## src/rtl/dense_sequencer_if.sv

```systemverilog
// Handshake and layer-control bundle for dense_sequencer.
//   master : sequencer side (drives img_ready, layer enables/clear, digit, status)
//   slave  : environment side (drives img_valid, layer dones, scores, digit_ready)
// Class i of l2_scores occupies bits [i*DATA_W +: DATA_W].
interface dense_sequencer_if #(
  parameter int unsigned N_CLASS = 10,
  parameter int unsigned DATA_W  = 16
);
  logic                      img_valid;
  logic                      img_ready;
  logic                      l1_enable;
  logic                      l1_done;
  logic                      l2_enable;
  logic                      l2_done;
  logic                      layer_clear;
  logic [N_CLASS*DATA_W-1:0] l2_scores;
  logic [3:0]                digit;
  logic                      digit_valid;
  logic                      digit_ready;
  logic                      busy;
  logic                      timeout;

  modport master (
    input  img_valid, l1_done, l2_done, l2_scores, digit_ready,
    output img_ready, l1_enable, l2_enable, layer_clear, digit, digit_valid, busy, timeout
  );

  modport slave (
    output img_valid, l1_done, l2_done, l2_scores, digit_ready,
    input  img_ready, l1_enable, l2_enable, layer_clear, digit, digit_valid, busy, timeout
  );
endinterface

```

## src/rtl/dense_sequencer.sv

```systemverilog
// Control FSM for the fully connected stage of the digit classifier.
// Accepts one pooled image, runs dense layer 1 then layer 2, serially arg-maxes the
// layer-2 scores into a 4-bit digit, hands it downstream, then clears both layers.
// Ports:
//   clk   : system clock, rising edge
//   reset : asynchronous active-low reset (state CLEAR while low)
//   bus   : dense_sequencer_if.master (image/digit handshakes, layer control, status)
// Optional feature: define DENSE_SEQ_TIMEOUT_EN to build a per-layer-run watchdog of
// TIMEOUT_CYCLES cycles; otherwise run states wait forever and timeout is tied low.
// All outputs are registered and decoded from the next state.
module dense_sequencer #(
  parameter int unsigned N_CLASS        = 10,
  parameter int unsigned DATA_W         = 16,
  parameter int unsigned TIMEOUT_CYCLES = 4096
) (
  input logic                clk,
  input logic                reset,
  dense_sequencer_if.master  bus
);

  typedef enum logic [2:0] {StClear, StIdle, StL1Run, StL2Run, StArgmax, StOut} state_e;

  state_e                    state_q, state_d;
  logic [3:0]                idx_q, idx_d;
  logic [3:0]                best_q, best_d;
  logic signed [DATA_W-1:0]  max_q, max_d;
  logic [3:0]                digit_q, digit_d;
  logic                      img_ready_q, img_ready_d;
  logic                      l1_enable_q, l1_enable_d;
  logic                      l2_enable_q, l2_enable_d;
  logic                      layer_clear_q, layer_clear_d;
  logic                      digit_valid_q, digit_valid_d;
  logic                      busy_q, busy_d;
  logic                      timeout_q, timeout_d;
  logic signed [DATA_W-1:0]  score;
  logic                      take;
  logic                      tmo_hit;

  // Score under the argmax pointer; layers are held enabled so scores are stable.
  assign score = bus.l2_scores[idx_q*DATA_W +: DATA_W];
  // Strict signed compare: ties keep the lower index. Score 0 always seeds the max.
  assign take  = (idx_q == 4'd0) || (score > max_q);

`ifdef DENSE_SEQ_TIMEOUT_EN
  localparam int unsigned TmoW = $clog2(TIMEOUT_CYCLES + 1);
  logic [TmoW-1:0] tmo_cnt_q, tmo_cnt_d;

  assign tmo_hit = (tmo_cnt_q == TmoW'(TIMEOUT_CYCLES - 1));

  // Counts cycles spent in the current run state; any state change zeroes it.
  always_comb begin
    tmo_cnt_d = '0;
    if ((state_d == state_q) && (state_q inside {StL1Run, StL2Run})) begin
      tmo_cnt_d = tmo_cnt_q + TmoW'(1);
    end
  end

  always_ff @(posedge clk or negedge reset) begin
    if (!reset) tmo_cnt_q <= '0;
    else        tmo_cnt_q <= tmo_cnt_d;
  end
`else
  assign tmo_hit = 1'b0;
`endif

  always_comb begin
    state_d   = state_q;
    idx_d     = idx_q;
    best_d    = best_q;
    max_d     = max_q;
    digit_d   = digit_q;
    timeout_d = 1'b0;
    unique case (state_q)
      StClear: state_d = StIdle;
      StIdle: begin
        if (bus.img_valid) state_d = StL1Run;
      end
      StL1Run: begin
        if (bus.l1_done) begin
          state_d = StL2Run;
        end else if (tmo_hit) begin
          state_d   = StClear;
          timeout_d = 1'b1;
        end
      end
      StL2Run: begin
        if (bus.l2_done) begin
          state_d = StArgmax;
          idx_d   = 4'd0;
        end else if (tmo_hit) begin
          state_d   = StClear;
          timeout_d = 1'b1;
        end
      end
      StArgmax: begin
        if (take) begin
          max_d  = score;
          best_d = idx_q;
        end
        if (idx_q == 4'(N_CLASS - 1)) begin
          digit_d = take ? idx_q : best_q;
          state_d = StOut;
        end else begin
          idx_d = idx_q + 4'd1;
        end
      end
      StOut: begin
        if (bus.digit_ready) state_d = StClear;
      end
      default: state_d = StClear;
    endcase

    // Moore decode of the next state so every output is a flop.
    img_ready_d   = (state_d == StIdle);
    l1_enable_d   = (state_d inside {StL1Run, StL2Run, StArgmax});
    l2_enable_d   = (state_d inside {StL2Run, StArgmax});
    layer_clear_d = (state_d == StClear);
    digit_valid_d = (state_d == StOut);
    busy_d        = (state_d != StIdle);
  end

  always_ff @(posedge clk or negedge reset) begin
    if (!reset) begin
      state_q       <= StClear;
      idx_q         <= '0;
      best_q        <= '0;
      max_q         <= '0;
      digit_q       <= '0;
      img_ready_q   <= 1'b0;
      l1_enable_q   <= 1'b0;
      l2_enable_q   <= 1'b0;
      layer_clear_q <= 1'b1;
      digit_valid_q <= 1'b0;
      busy_q        <= 1'b1;
      timeout_q     <= 1'b0;
    end else begin
      state_q       <= state_d;
      idx_q         <= idx_d;
      best_q        <= best_d;
      max_q         <= max_d;
      digit_q       <= digit_d;
      img_ready_q   <= img_ready_d;
      l1_enable_q   <= l1_enable_d;
      l2_enable_q   <= l2_enable_d;
      layer_clear_q <= layer_clear_d;
      digit_valid_q <= digit_valid_d;
      busy_q        <= busy_d;
      timeout_q     <= timeout_d;
    end
  end

  assign bus.img_ready   = img_ready_q;
  assign bus.l1_enable   = l1_enable_q;
  assign bus.l2_enable   = l2_enable_q;
  assign bus.layer_clear = layer_clear_q;
  assign bus.digit       = digit_q;
  assign bus.digit_valid = digit_valid_q;
  assign bus.busy        = busy_q;
  assign bus.timeout     = timeout_q;

endmodule

```

## src/flat_wrapper.sv

```systemverilog
// flat-port wrapper written by rule: the top's interface ports become plain ports
module dense_sequencer_flat 
#(
  parameter int unsigned N_CLASS        = 10,
  parameter int unsigned DATA_W         = 16,
  parameter int unsigned TIMEOUT_CYCLES = 4096
)
  (clk, reset, bus_img_valid, bus_l1_done, bus_l2_done, bus_l2_scores, bus_digit_ready, bus_img_ready, bus_l1_enable, bus_l2_enable, bus_layer_clear, bus_digit, bus_digit_valid, bus_busy, bus_timeout);
  dense_sequencer_if #(.N_CLASS(N_CLASS), .DATA_W(DATA_W)) bus_i ();
  input logic clk;
  input logic reset;
  input wire logic [$bits(bus_i.img_valid)-1:0] bus_img_valid;
  input wire logic [$bits(bus_i.l1_done)-1:0] bus_l1_done;
  input wire logic [$bits(bus_i.l2_done)-1:0] bus_l2_done;
  input wire logic [$bits(bus_i.l2_scores)-1:0] bus_l2_scores;
  input wire logic [$bits(bus_i.digit_ready)-1:0] bus_digit_ready;
  output wire logic [$bits(bus_i.img_ready)-1:0] bus_img_ready;
  output wire logic [$bits(bus_i.l1_enable)-1:0] bus_l1_enable;
  output wire logic [$bits(bus_i.l2_enable)-1:0] bus_l2_enable;
  output wire logic [$bits(bus_i.layer_clear)-1:0] bus_layer_clear;
  output wire logic [$bits(bus_i.digit)-1:0] bus_digit;
  output wire logic [$bits(bus_i.digit_valid)-1:0] bus_digit_valid;
  output wire logic [$bits(bus_i.busy)-1:0] bus_busy;
  output wire logic [$bits(bus_i.timeout)-1:0] bus_timeout;
  assign bus_i.img_valid = bus_img_valid;
  assign bus_i.l1_done = bus_l1_done;
  assign bus_i.l2_done = bus_l2_done;
  assign bus_i.l2_scores = bus_l2_scores;
  assign bus_i.digit_ready = bus_digit_ready;
  assign bus_img_ready = bus_i.img_ready;
  assign bus_l1_enable = bus_i.l1_enable;
  assign bus_l2_enable = bus_i.l2_enable;
  assign bus_layer_clear = bus_i.layer_clear;
  assign bus_digit = bus_i.digit;
  assign bus_digit_valid = bus_i.digit_valid;
  assign bus_busy = bus_i.busy;
  assign bus_timeout = bus_i.timeout;
  dense_sequencer #(.N_CLASS(N_CLASS), .DATA_W(DATA_W), .TIMEOUT_CYCLES(TIMEOUT_CYCLES)) u_core (.clk(clk), .reset(reset), .bus(bus_i));
endmodule
```

## config.mk

```make
export PLATFORM = asap7
export DESIGN_NAME = dense_sequencer_flat
export DESIGN_NICKNAME = d
export VERILOG_FILES = /design/src/rtl/dense_sequencer_if.sv /design/src/rtl/dense_sequencer.sv /design/src/flat_wrapper.sv
export SDC_FILE = /design/constraint.sdc
export NUM_CORES = 1
export LEC_CHECK = 0
export ABC_AREA = 1
export BUFFER_PORTS_ARGS = -buffer_cell BUFx2_ASAP7_75t_R
export CORE_UTILIZATION = 25
export CORNER = BC
export DETAILED_ROUTE_END_ITERATION = 8
export HOLD_SLACK_MARGIN = 15.0
export PLACE_DENSITY = 0.45
export SLEW_MARGIN = 25
export SYNTH_ARGS = -nofsm -noshare
export SYNTH_HDL_FRONTEND = slang
export SYNTH_SLANG_ARGS = --single-unit
```

## constraint.sdc

```tcl
# times in ps, capacitances in fF
create_clock -name clk -period 329 [get_ports clk]
set_input_delay 49.35 -clock clk [delete_from_list [all_inputs] [get_ports clk]]
set_output_delay 49.35 -clock clk [all_outputs]
set_load 2 [all_outputs]
```

==> results_dict.tcl, run 1 <==
set metrics [dict create \
    cap_viol_max_count 0 \
    internal_power_mw 1.44 \
    routedWlPerCell_um 2.15 \
    ys.flop_type "DFFASRHQNx1" \
    cts_buffer_depth 2 \
    irDropWorstVdd_uv 5900 \
    rr_endpoint "u_core.max_q[10]$_DFFE_PN0P_" \
    grtUsageTotal_pct 7.28 \
    avgSynthCellArea_um2 0.113 \
    die_area_um2 383 \
    p_leak_nw 63.3 \
    synthCells 683 \
    setup_slack_ps -1.19 \
    grt_overflow_total 0 \
    gp_congestion 0.567 \
    start_kind "flip-flop" \
    clockPowerShare_pct 3.9 \
    crit_arrival_ps 360 \
    critical_path_class "flip-flop to flip-flop" \
    drive_above_1_share_pct 37.2 \
    ys_warn_count 1 \
    grt_pass1_wl_mm 3.47 \
    dp_hpwl_mm 1.97 \
    fmax_ghz 3.03 \
    end_kind "flip-flop" \
    dp_slack_ps -1.37 \
    nFillCells 1628 \
    clock-sinks 37 \
    outcome "complete, but fails checks" \
    cts_max_level 2 \
    hold_buffers 0 \
    path_delay_family "buffers and inverters" \
    worstHoldPathCells 3 \
    area_growth_pct 35.0 \
    synthTopCellsByCount "NAND2x1, INVx1, OAI21x1, NOR2x1, AOI21x1" \
    crit_fanout 9 \
    fin_total_pwr_mw 3.07 \
    cts_buffers 5 \
    period_needed_ps 330 \
    cp_common_cell "NOR2x1" \
    violations "negative setup slack" \
    dr_wl_m3_mm 1.10 \
    p_seq_share_pct 9.8 \
    start_util_pct 25.5 \
    power.switching_mw 1.62 \
    route.layer.m2.wl_um 958 \
    clk_pin_slew_ps 20 \
    core.rowCount 64 \
    design_area_um2 104 \
    clockRootBuffer "BUFx4" \
    nNetsFinal 1138 \
    period_share_pct 100 \
    post-route-drc-count 0 \
    dieWidth_um 19.6 \
    antenna_left 0 \
    placed_area_um2 98.9 \
    worstPathCellList "BUFx3, INVx5, BUFx12f, NOR2x1, NOR2x1, OAI21x1, NAND2x1, INVx2, AOI21x1, NOR2x1, NAND2x2, NOR2x1, BUFx3, AOI21x1, OAI21x1, AOI21x1, BUFx6f, OAI21x1, NAND2x1" \
    grt_pass1_vias 6448 \
    regArea_um2 14.0 \
    via_per_inst 6.22 \
    finalHoldViolCount 0 \
    rsz0062_at_grt "yes" \
    fin_worst_skew_ps 3.25 \
    power.density_nw_per_um2 29400 \
    yosysMostFrequentCell "NAND2x1" \
    yosysSeqAreaShare_pct 18.2 \
    io-pin-count 177 \
    crit_slowest_cell "DFFASRHQNx1" \
    hp-class "input pin to flip-flop" \
    report.final.slew_viol_count 0 \
    routed_wirelength_mm 2.36 \
    max_stage_delay_ps 52 \
    swShare_pct 52.9 \
    dr_wl_m4_um 150 \
    min_from "bus_l1_done" \
    crit_required_ps 359 \
    whs_endpoint "u_core.bus.l2_enable$_DFF_PN0_" \
    fp.coreArea_um2 302 \
    synth_seq_cells 37 \
    clock_latency_ps 44 \
    grt_max_degree 38 \
    synth-async-reset-ratio_pct 100 \
    synth_top_area_share_pct 18.2 \
    reg2reg_setup_slack_ps -1 \
    synth.area.top_cells "DFFASRHQNx1, OAI21x1, NAND2x1" \
    vias 6850 \
    reg2reg_depth 19 \
    pwr-share-comb_pct 86.3 \
    first_pass_iters 4 \
    die_y_um 19.6 \
    yosys.cell_types.count 35 \
    diodes 0 \
    yosysTopAreaCell "DFFASRHQNx1" \
    multiInputGateArea_um2 54.9 \
    cts_tree "done" \
    critical_path_buf_inv_count 6 \
    io_buffers 175 \
    maxSlewHeadroom_pct 54.4 \
    drt_iter0_markers 95 \
    tightest_slew_ps 146 \
    syn-cell-area_um2 77.2 \
    setup_violations 9 \
    worstReg2RegStart "u_core.idx_q[0]$_DFFE_PN0P_" \
]
[sequential cells by signal (all words and copies together) (netlist names)]
signal and flops:
u_core.max_q 16, u_core.idx_q 4, u_core.bus.digit 4, u_core.bus.layer_clear 1, u_core.state_q 3, u_core.bus.digit_valid 1, u_core.best_q 4, u_core.bus.l2_enable 1
u_core.bus.busy 1, u_core.bus.img_ready 1, u_core.bus.l1_enable 1
[repair_timing]
action                                  CTS  global route
setup buffers                             1            24
endpoints found under the setup margin   21            24
pin swaps                                 1             8
gates cloned                              0             6
resized for setup                         1            39
[routing by layer]
metal	GRT usage [%]	part of all wire, %	vias to the layer above
M4	2.31	6.3	124
M3	13.9	46	315
M1	-	-	2722
M7	0	0	-
M6	0	0	0
M2	16.6	41	3689
M5	2.88	6.7	0
[metrics by stage]
step,TNS [ps],hold slack (ps),cells,util [%]
final,-4.15,20.2,1101,34.5
after global routing,-216,18.4,1101,34.5
after CTS,-2.49,18.5,1071,33.0
after detailed placement,-7.01,38.8,1062,32.7
after global placement,0,38.7,1062,32.7
after floorplan,0,23.6,719,-
[cell usage in the layout (no fill, tap or decap), types with 22 or more instances in the layout]
cell         synthesis  final
NOR2x1              82     77
AOI21x1             47     47
BUFx2               10    175
TIEHIx1              1     37
BUFx6f              13     22
OAI21x1            104    104
BUFx3                9     79
DFFASRHQNx1         37     37
NAND2x1            111    108
INVx1              106    103
NAND3x1             26     24
[tightest hold or removal path: cells and delay by family]
family | cells | cell delay [ps]
buf+inv | 1 | 11
simple gates | 1 | 7
compound gates | 1 | 9
[power by group through the flow]
stage	logic (mW)	clock network [mW]	registers, mW
2_1_floorplan	1.93	0	0.295
3_3_place_gp	2.44	0	0.307
3_5_place_dp	2.44	0	0.306
4_1_cts	2.45	0.122	0.302
5_1_grt	2.76	0.128	0.306
6_report	2.64	0.120	0.301
[worst max-delay path by stage]
stage	startpoint	to	cells after the start
3_3_place_gp	u_core.idx_q[0]$_DFFE_PN0P_	u_core.max_q[9]$_DFFE_PN0P_	17
2_1_floorplan	u_core.idx_q[0]$_DFFE_PN0P_	u_core.max_q[1]$_DFFE_PN0P_	15
6_report	u_core.idx_q[0]$_DFFE_PN0P_	u_core.max_q[10]$_DFFE_PN0P_	19
3_5_place_dp	u_core.idx_q[0]$_DFFE_PN0P_	u_core.max_q[8]$_DFFE_PN0P_	17
4_1_cts	u_core.idx_q[0]$_DFFE_PN0P_	u_core.max_q[10]$_DFFE_PN0P_	16
5_1_grt	u_core.idx_q[0]$_DFFE_PN0P_	u_core.max_q[11]$_DFFE_PN0P_	19
[area by class of cell]
type | instances | share of cell area, %
flip-flops and latches | 37 | 13.5
well taps | 128 | 3.58
repair buffers | 283 | 23.0
clock inverters | 2 | 0.154
tie cells | 38 | 1.59
clock buffers | 6 | 0.657
multi-input cells | 497 | 52.7
inverters | 110 | 4.88
[cells by family after synthesis]
group | synth area share, %
other | 0.113
buffers and inverters | 11.8
DFF | 18.2
AOI/OAI and AO/OA | 29.5
and+or+nand+nor | 37.1
xor gates and xnor gates | 3.32
(Power assumes the default switching activity.)
==> run 2, diff against run 1 <==
--- a/config.mk
+++ b/config.mk
@@ -6,12 +6,12 @@
 export NUM_CORES = 1
 export LEC_CHECK = 0
 export ABC_AREA = 1
-export BUFFER_PORTS_ARGS = -buffer_cell BUFx2_ASAP7_75t_R
-export CORE_UTILIZATION = 25
+export CORE_UTILIZATION = 35
 export CORNER = BC
 export DETAILED_ROUTE_END_ITERATION = 8
+export DONT_BUFFER_PORTS = 1
 export HOLD_SLACK_MARGIN = 15.0
-export PLACE_DENSITY = 0.45
+export PLACE_DENSITY = 0.5
 export SLEW_MARGIN = 25
 export SYNTH_ARGS = -nofsm -noshare
 export SYNTH_HDL_FRONTEND = slang
==> run 2 against run 1 <==
The run still ends with negative setup slack unresolved; first-iteration DRC count fell by 20%; critical path depth fell by 2; maximum frequency fell by 0.55%; largest cell class unchanged; highest routed layer unchanged.
==> results_dict.tcl, run 2 (synthesis results as in run 1) <==
set metrics [dict create \
    grtUsageTotal_pct 8.44 \
    clockRootBuffer "BUFx4" \
    fin_worst_skew_ps 2.95 \
    drive_above_1_share_pct 24.1 \
    placed_area_um2 84.5 \
    cts_buffer_depth 2 \
    cts_max_level 2 \
    start_util_pct 35.8 \
    critical_path_class "flip-flop to flip-flop" \
    holdWs_ps 19.7 \
    cts_tree "done" \
    worstHoldPathCells 3 \
    outcome "complete, but fails checks" \
    reg2reg_setup_slack_ps -3 \
    maxSlewHeadroom_pct 58.0 \
    rsz0062_at_grt "yes" \
    diodes 0 \
    min_from "bus_l1_done" \
    reg2reg_depth 17 \
    layout_commonest_cell "OAI21x1" \
    vias 6134 \
    irDropWorstVdd_uv 7240 \
    clock_latency_ps 44 \
    die_area_um2 284 \
    routed_wirelength_mm 2.08 \
    io_buffers 0 \
    post-route-util_pct 42.1 \
    period_needed_ps 332 \
    core.rowCount 54 \
    dieWidth_um 16.9 \
    report.final.slew_viol_count 0 \
    power.density_nw_per_um2 32600 \
    setup_slack_ps -3.01 \
    grt_overflow_total 0 \
    period_share_pct 101 \
    grt.m4_usage_pct 3.10 \
    crit_fanout 6 \
    tightest_slew_ps 135 \
    first_pass_iters 3 \
    grt_max_degree 38 \
    largest-register "u_core.max_q" \
    hp-class "input pin to flip-flop" \
    grt_util_m2_pct 17.8 \
    cts_buffers 5 \
    via_per_inst 6.88 \
    start_kind "flip-flop" \
    clk_pin_slew_ps 20 \
    io-pin-count 177 \
    antenna_left 0 \
    drt_iter0_markers 76 \
    fp.coreArea_um2 216 \
    routedWlPerCell_um 2.33 \
    gp_congestion 0.568 \
    fmax_ghz 3.01 \
    area_growth_pct 17.7 \
    die_y_um 16.9 \
    p_leak_nw 56.3 \
    largest_register_ffs 16 \
    fin_total_pwr_mw 2.96 \
    dp_hpwl_mm 1.70 \
    nNetsFinal 949 \
    violations "negative setup slack" \
    grt_pass1_vias 5949 \
    end_kind "flip-flop" \
    grt_pass1_wl_mm 3.03 \
    setup_tns_ps -16.6 \
    cap_viol_max_count 0 \
    worstReg2RegStart "u_core.idx_q[0]$_DFFE_PN0P_" \
    rr_endpoint "u_core.max_q[11]$_DFFE_PN0P_" \
    design_area_um2 90.9 \
    final_cell_mix "OAI21x1, INVx1, NAND2x1" \
    crit_required_ps 359 \
    crit_arrival_ps 362 \
    setup_violations 10 \
    top_usage_layer "M2" \
    whs_endpoint "u_core.bus.l2_enable$_DFF_PN0_" \
    clock-sinks 37 \
    finalHoldViolCount 0 \
    post-route-drc-count 0 \
    grt_use_m3_pct 16.8 \
]
run 2: final cells by class:
| class | count | area [µm²] |
|---|---|---|
| Inverter | 110 | 5.09 |
| Clock buffer | 5 | 0.510 |
| Multi-Input combinational cell | 497 | 56.1 |
| Tie cell | 38 | 1.66 |
| Clock inverter | 3 | 0.262 |
| Tap cell | 108 | 3.15 |
| Sequential cell | 37 | 14.0 |
| Fill cell | 1131 | 125 |
| Timing Repair Buffer | 94 | 10.1 |
run 2: through the flow:
step | std cells | setup WS, ps
after global routing | 892 | -13.2
final | 892 | -3.01
after floorplan | 719 | 18.0
after CTS | 868 | -0.351
after global placement | 853 | 2.27
after detailed placement | 853 | -0.373
run 2: timing repair:
| item | CTS | global route |
|---|---|---|
| cloned | 0 | 6 |
| gates resized for setup | 3 | 50 |
| setup buffers | 3 | 18 |
| hold endpoints to repair | 40 | 0 |
| pin swaps | 0 | 27 |
| hold buffers | 4 | 0 |
| endpoints found under the setup margin | 21 | 23 |
run 2: worst max-delay path by stage:
stage	from	end	slack, ps	cells past startpoint
6_report	u_core.idx_q[0]$_DFFE_PN0P_	u_core.max_q[11]$_DFFE_PN0P_	-3	17
5_1_grt	u_core.idx_q[0]$_DFFE_PN0P_	u_core.max_q[2]$_DFFE_PN0P_	-13	18
4_1_cts	u_core.idx_q[0]$_DFFE_PN0P_	u_core.best_q[1]$_DFFE_PN0P_	-0.4	18
3_5_place_dp	u_core.idx_q[0]$_DFFE_PN0P_	u_core.best_q[1]$_DFFE_PN0P_	-0.4	18
3_3_place_gp	u_core.idx_q[0]$_DFFE_PN0P_	u_core.best_q[1]$_DFFE_PN0P_	2	18
2_1_floorplan	u_core.idx_q[0]$_DFFE_PN0P_	u_core.max_q[1]$_DFFE_PN0P_	18	15
run 2: power breakdown:
| group | total, mW | switching (mW) | internal [mW] | leakage [nW] |
|---|---|---|---|---|
| combinational | 2.55 | 1.50 | 1.05 | 51.5 |
| sequential | 0.300 | 0.0562 | 0.244 | 4.17 |
| clock | 0.112 | 0.0696 | 0.0426 | 0.576 |
run 2: worst max-delay path: stages, from the launching register on:
cell and delay (ps):
DFFASRHQNx1 57, BUFx6f 23, NOR2x2 14, BUFx6f 17, NAND2x1 7, AO21x1 17
NAND2x1 11, NOR2x1 16, XOR2x2 30, NAND2x2 10, NOR2x2 10, NAND2x2 10
AOI21x1 12, NOR2x1 10, OAI21x1 24, BUFx6f 24, NAND3x1 9, NAND2x1 10
run 2: routing by layer:
metal / share of wire (%) / routed length (µm)
M7: 0 / 0
M6: 0 / 0
M5: 7.6 / 159
M4: 9.6 / 199
M3: 46 / 963
M2: 36 / 757
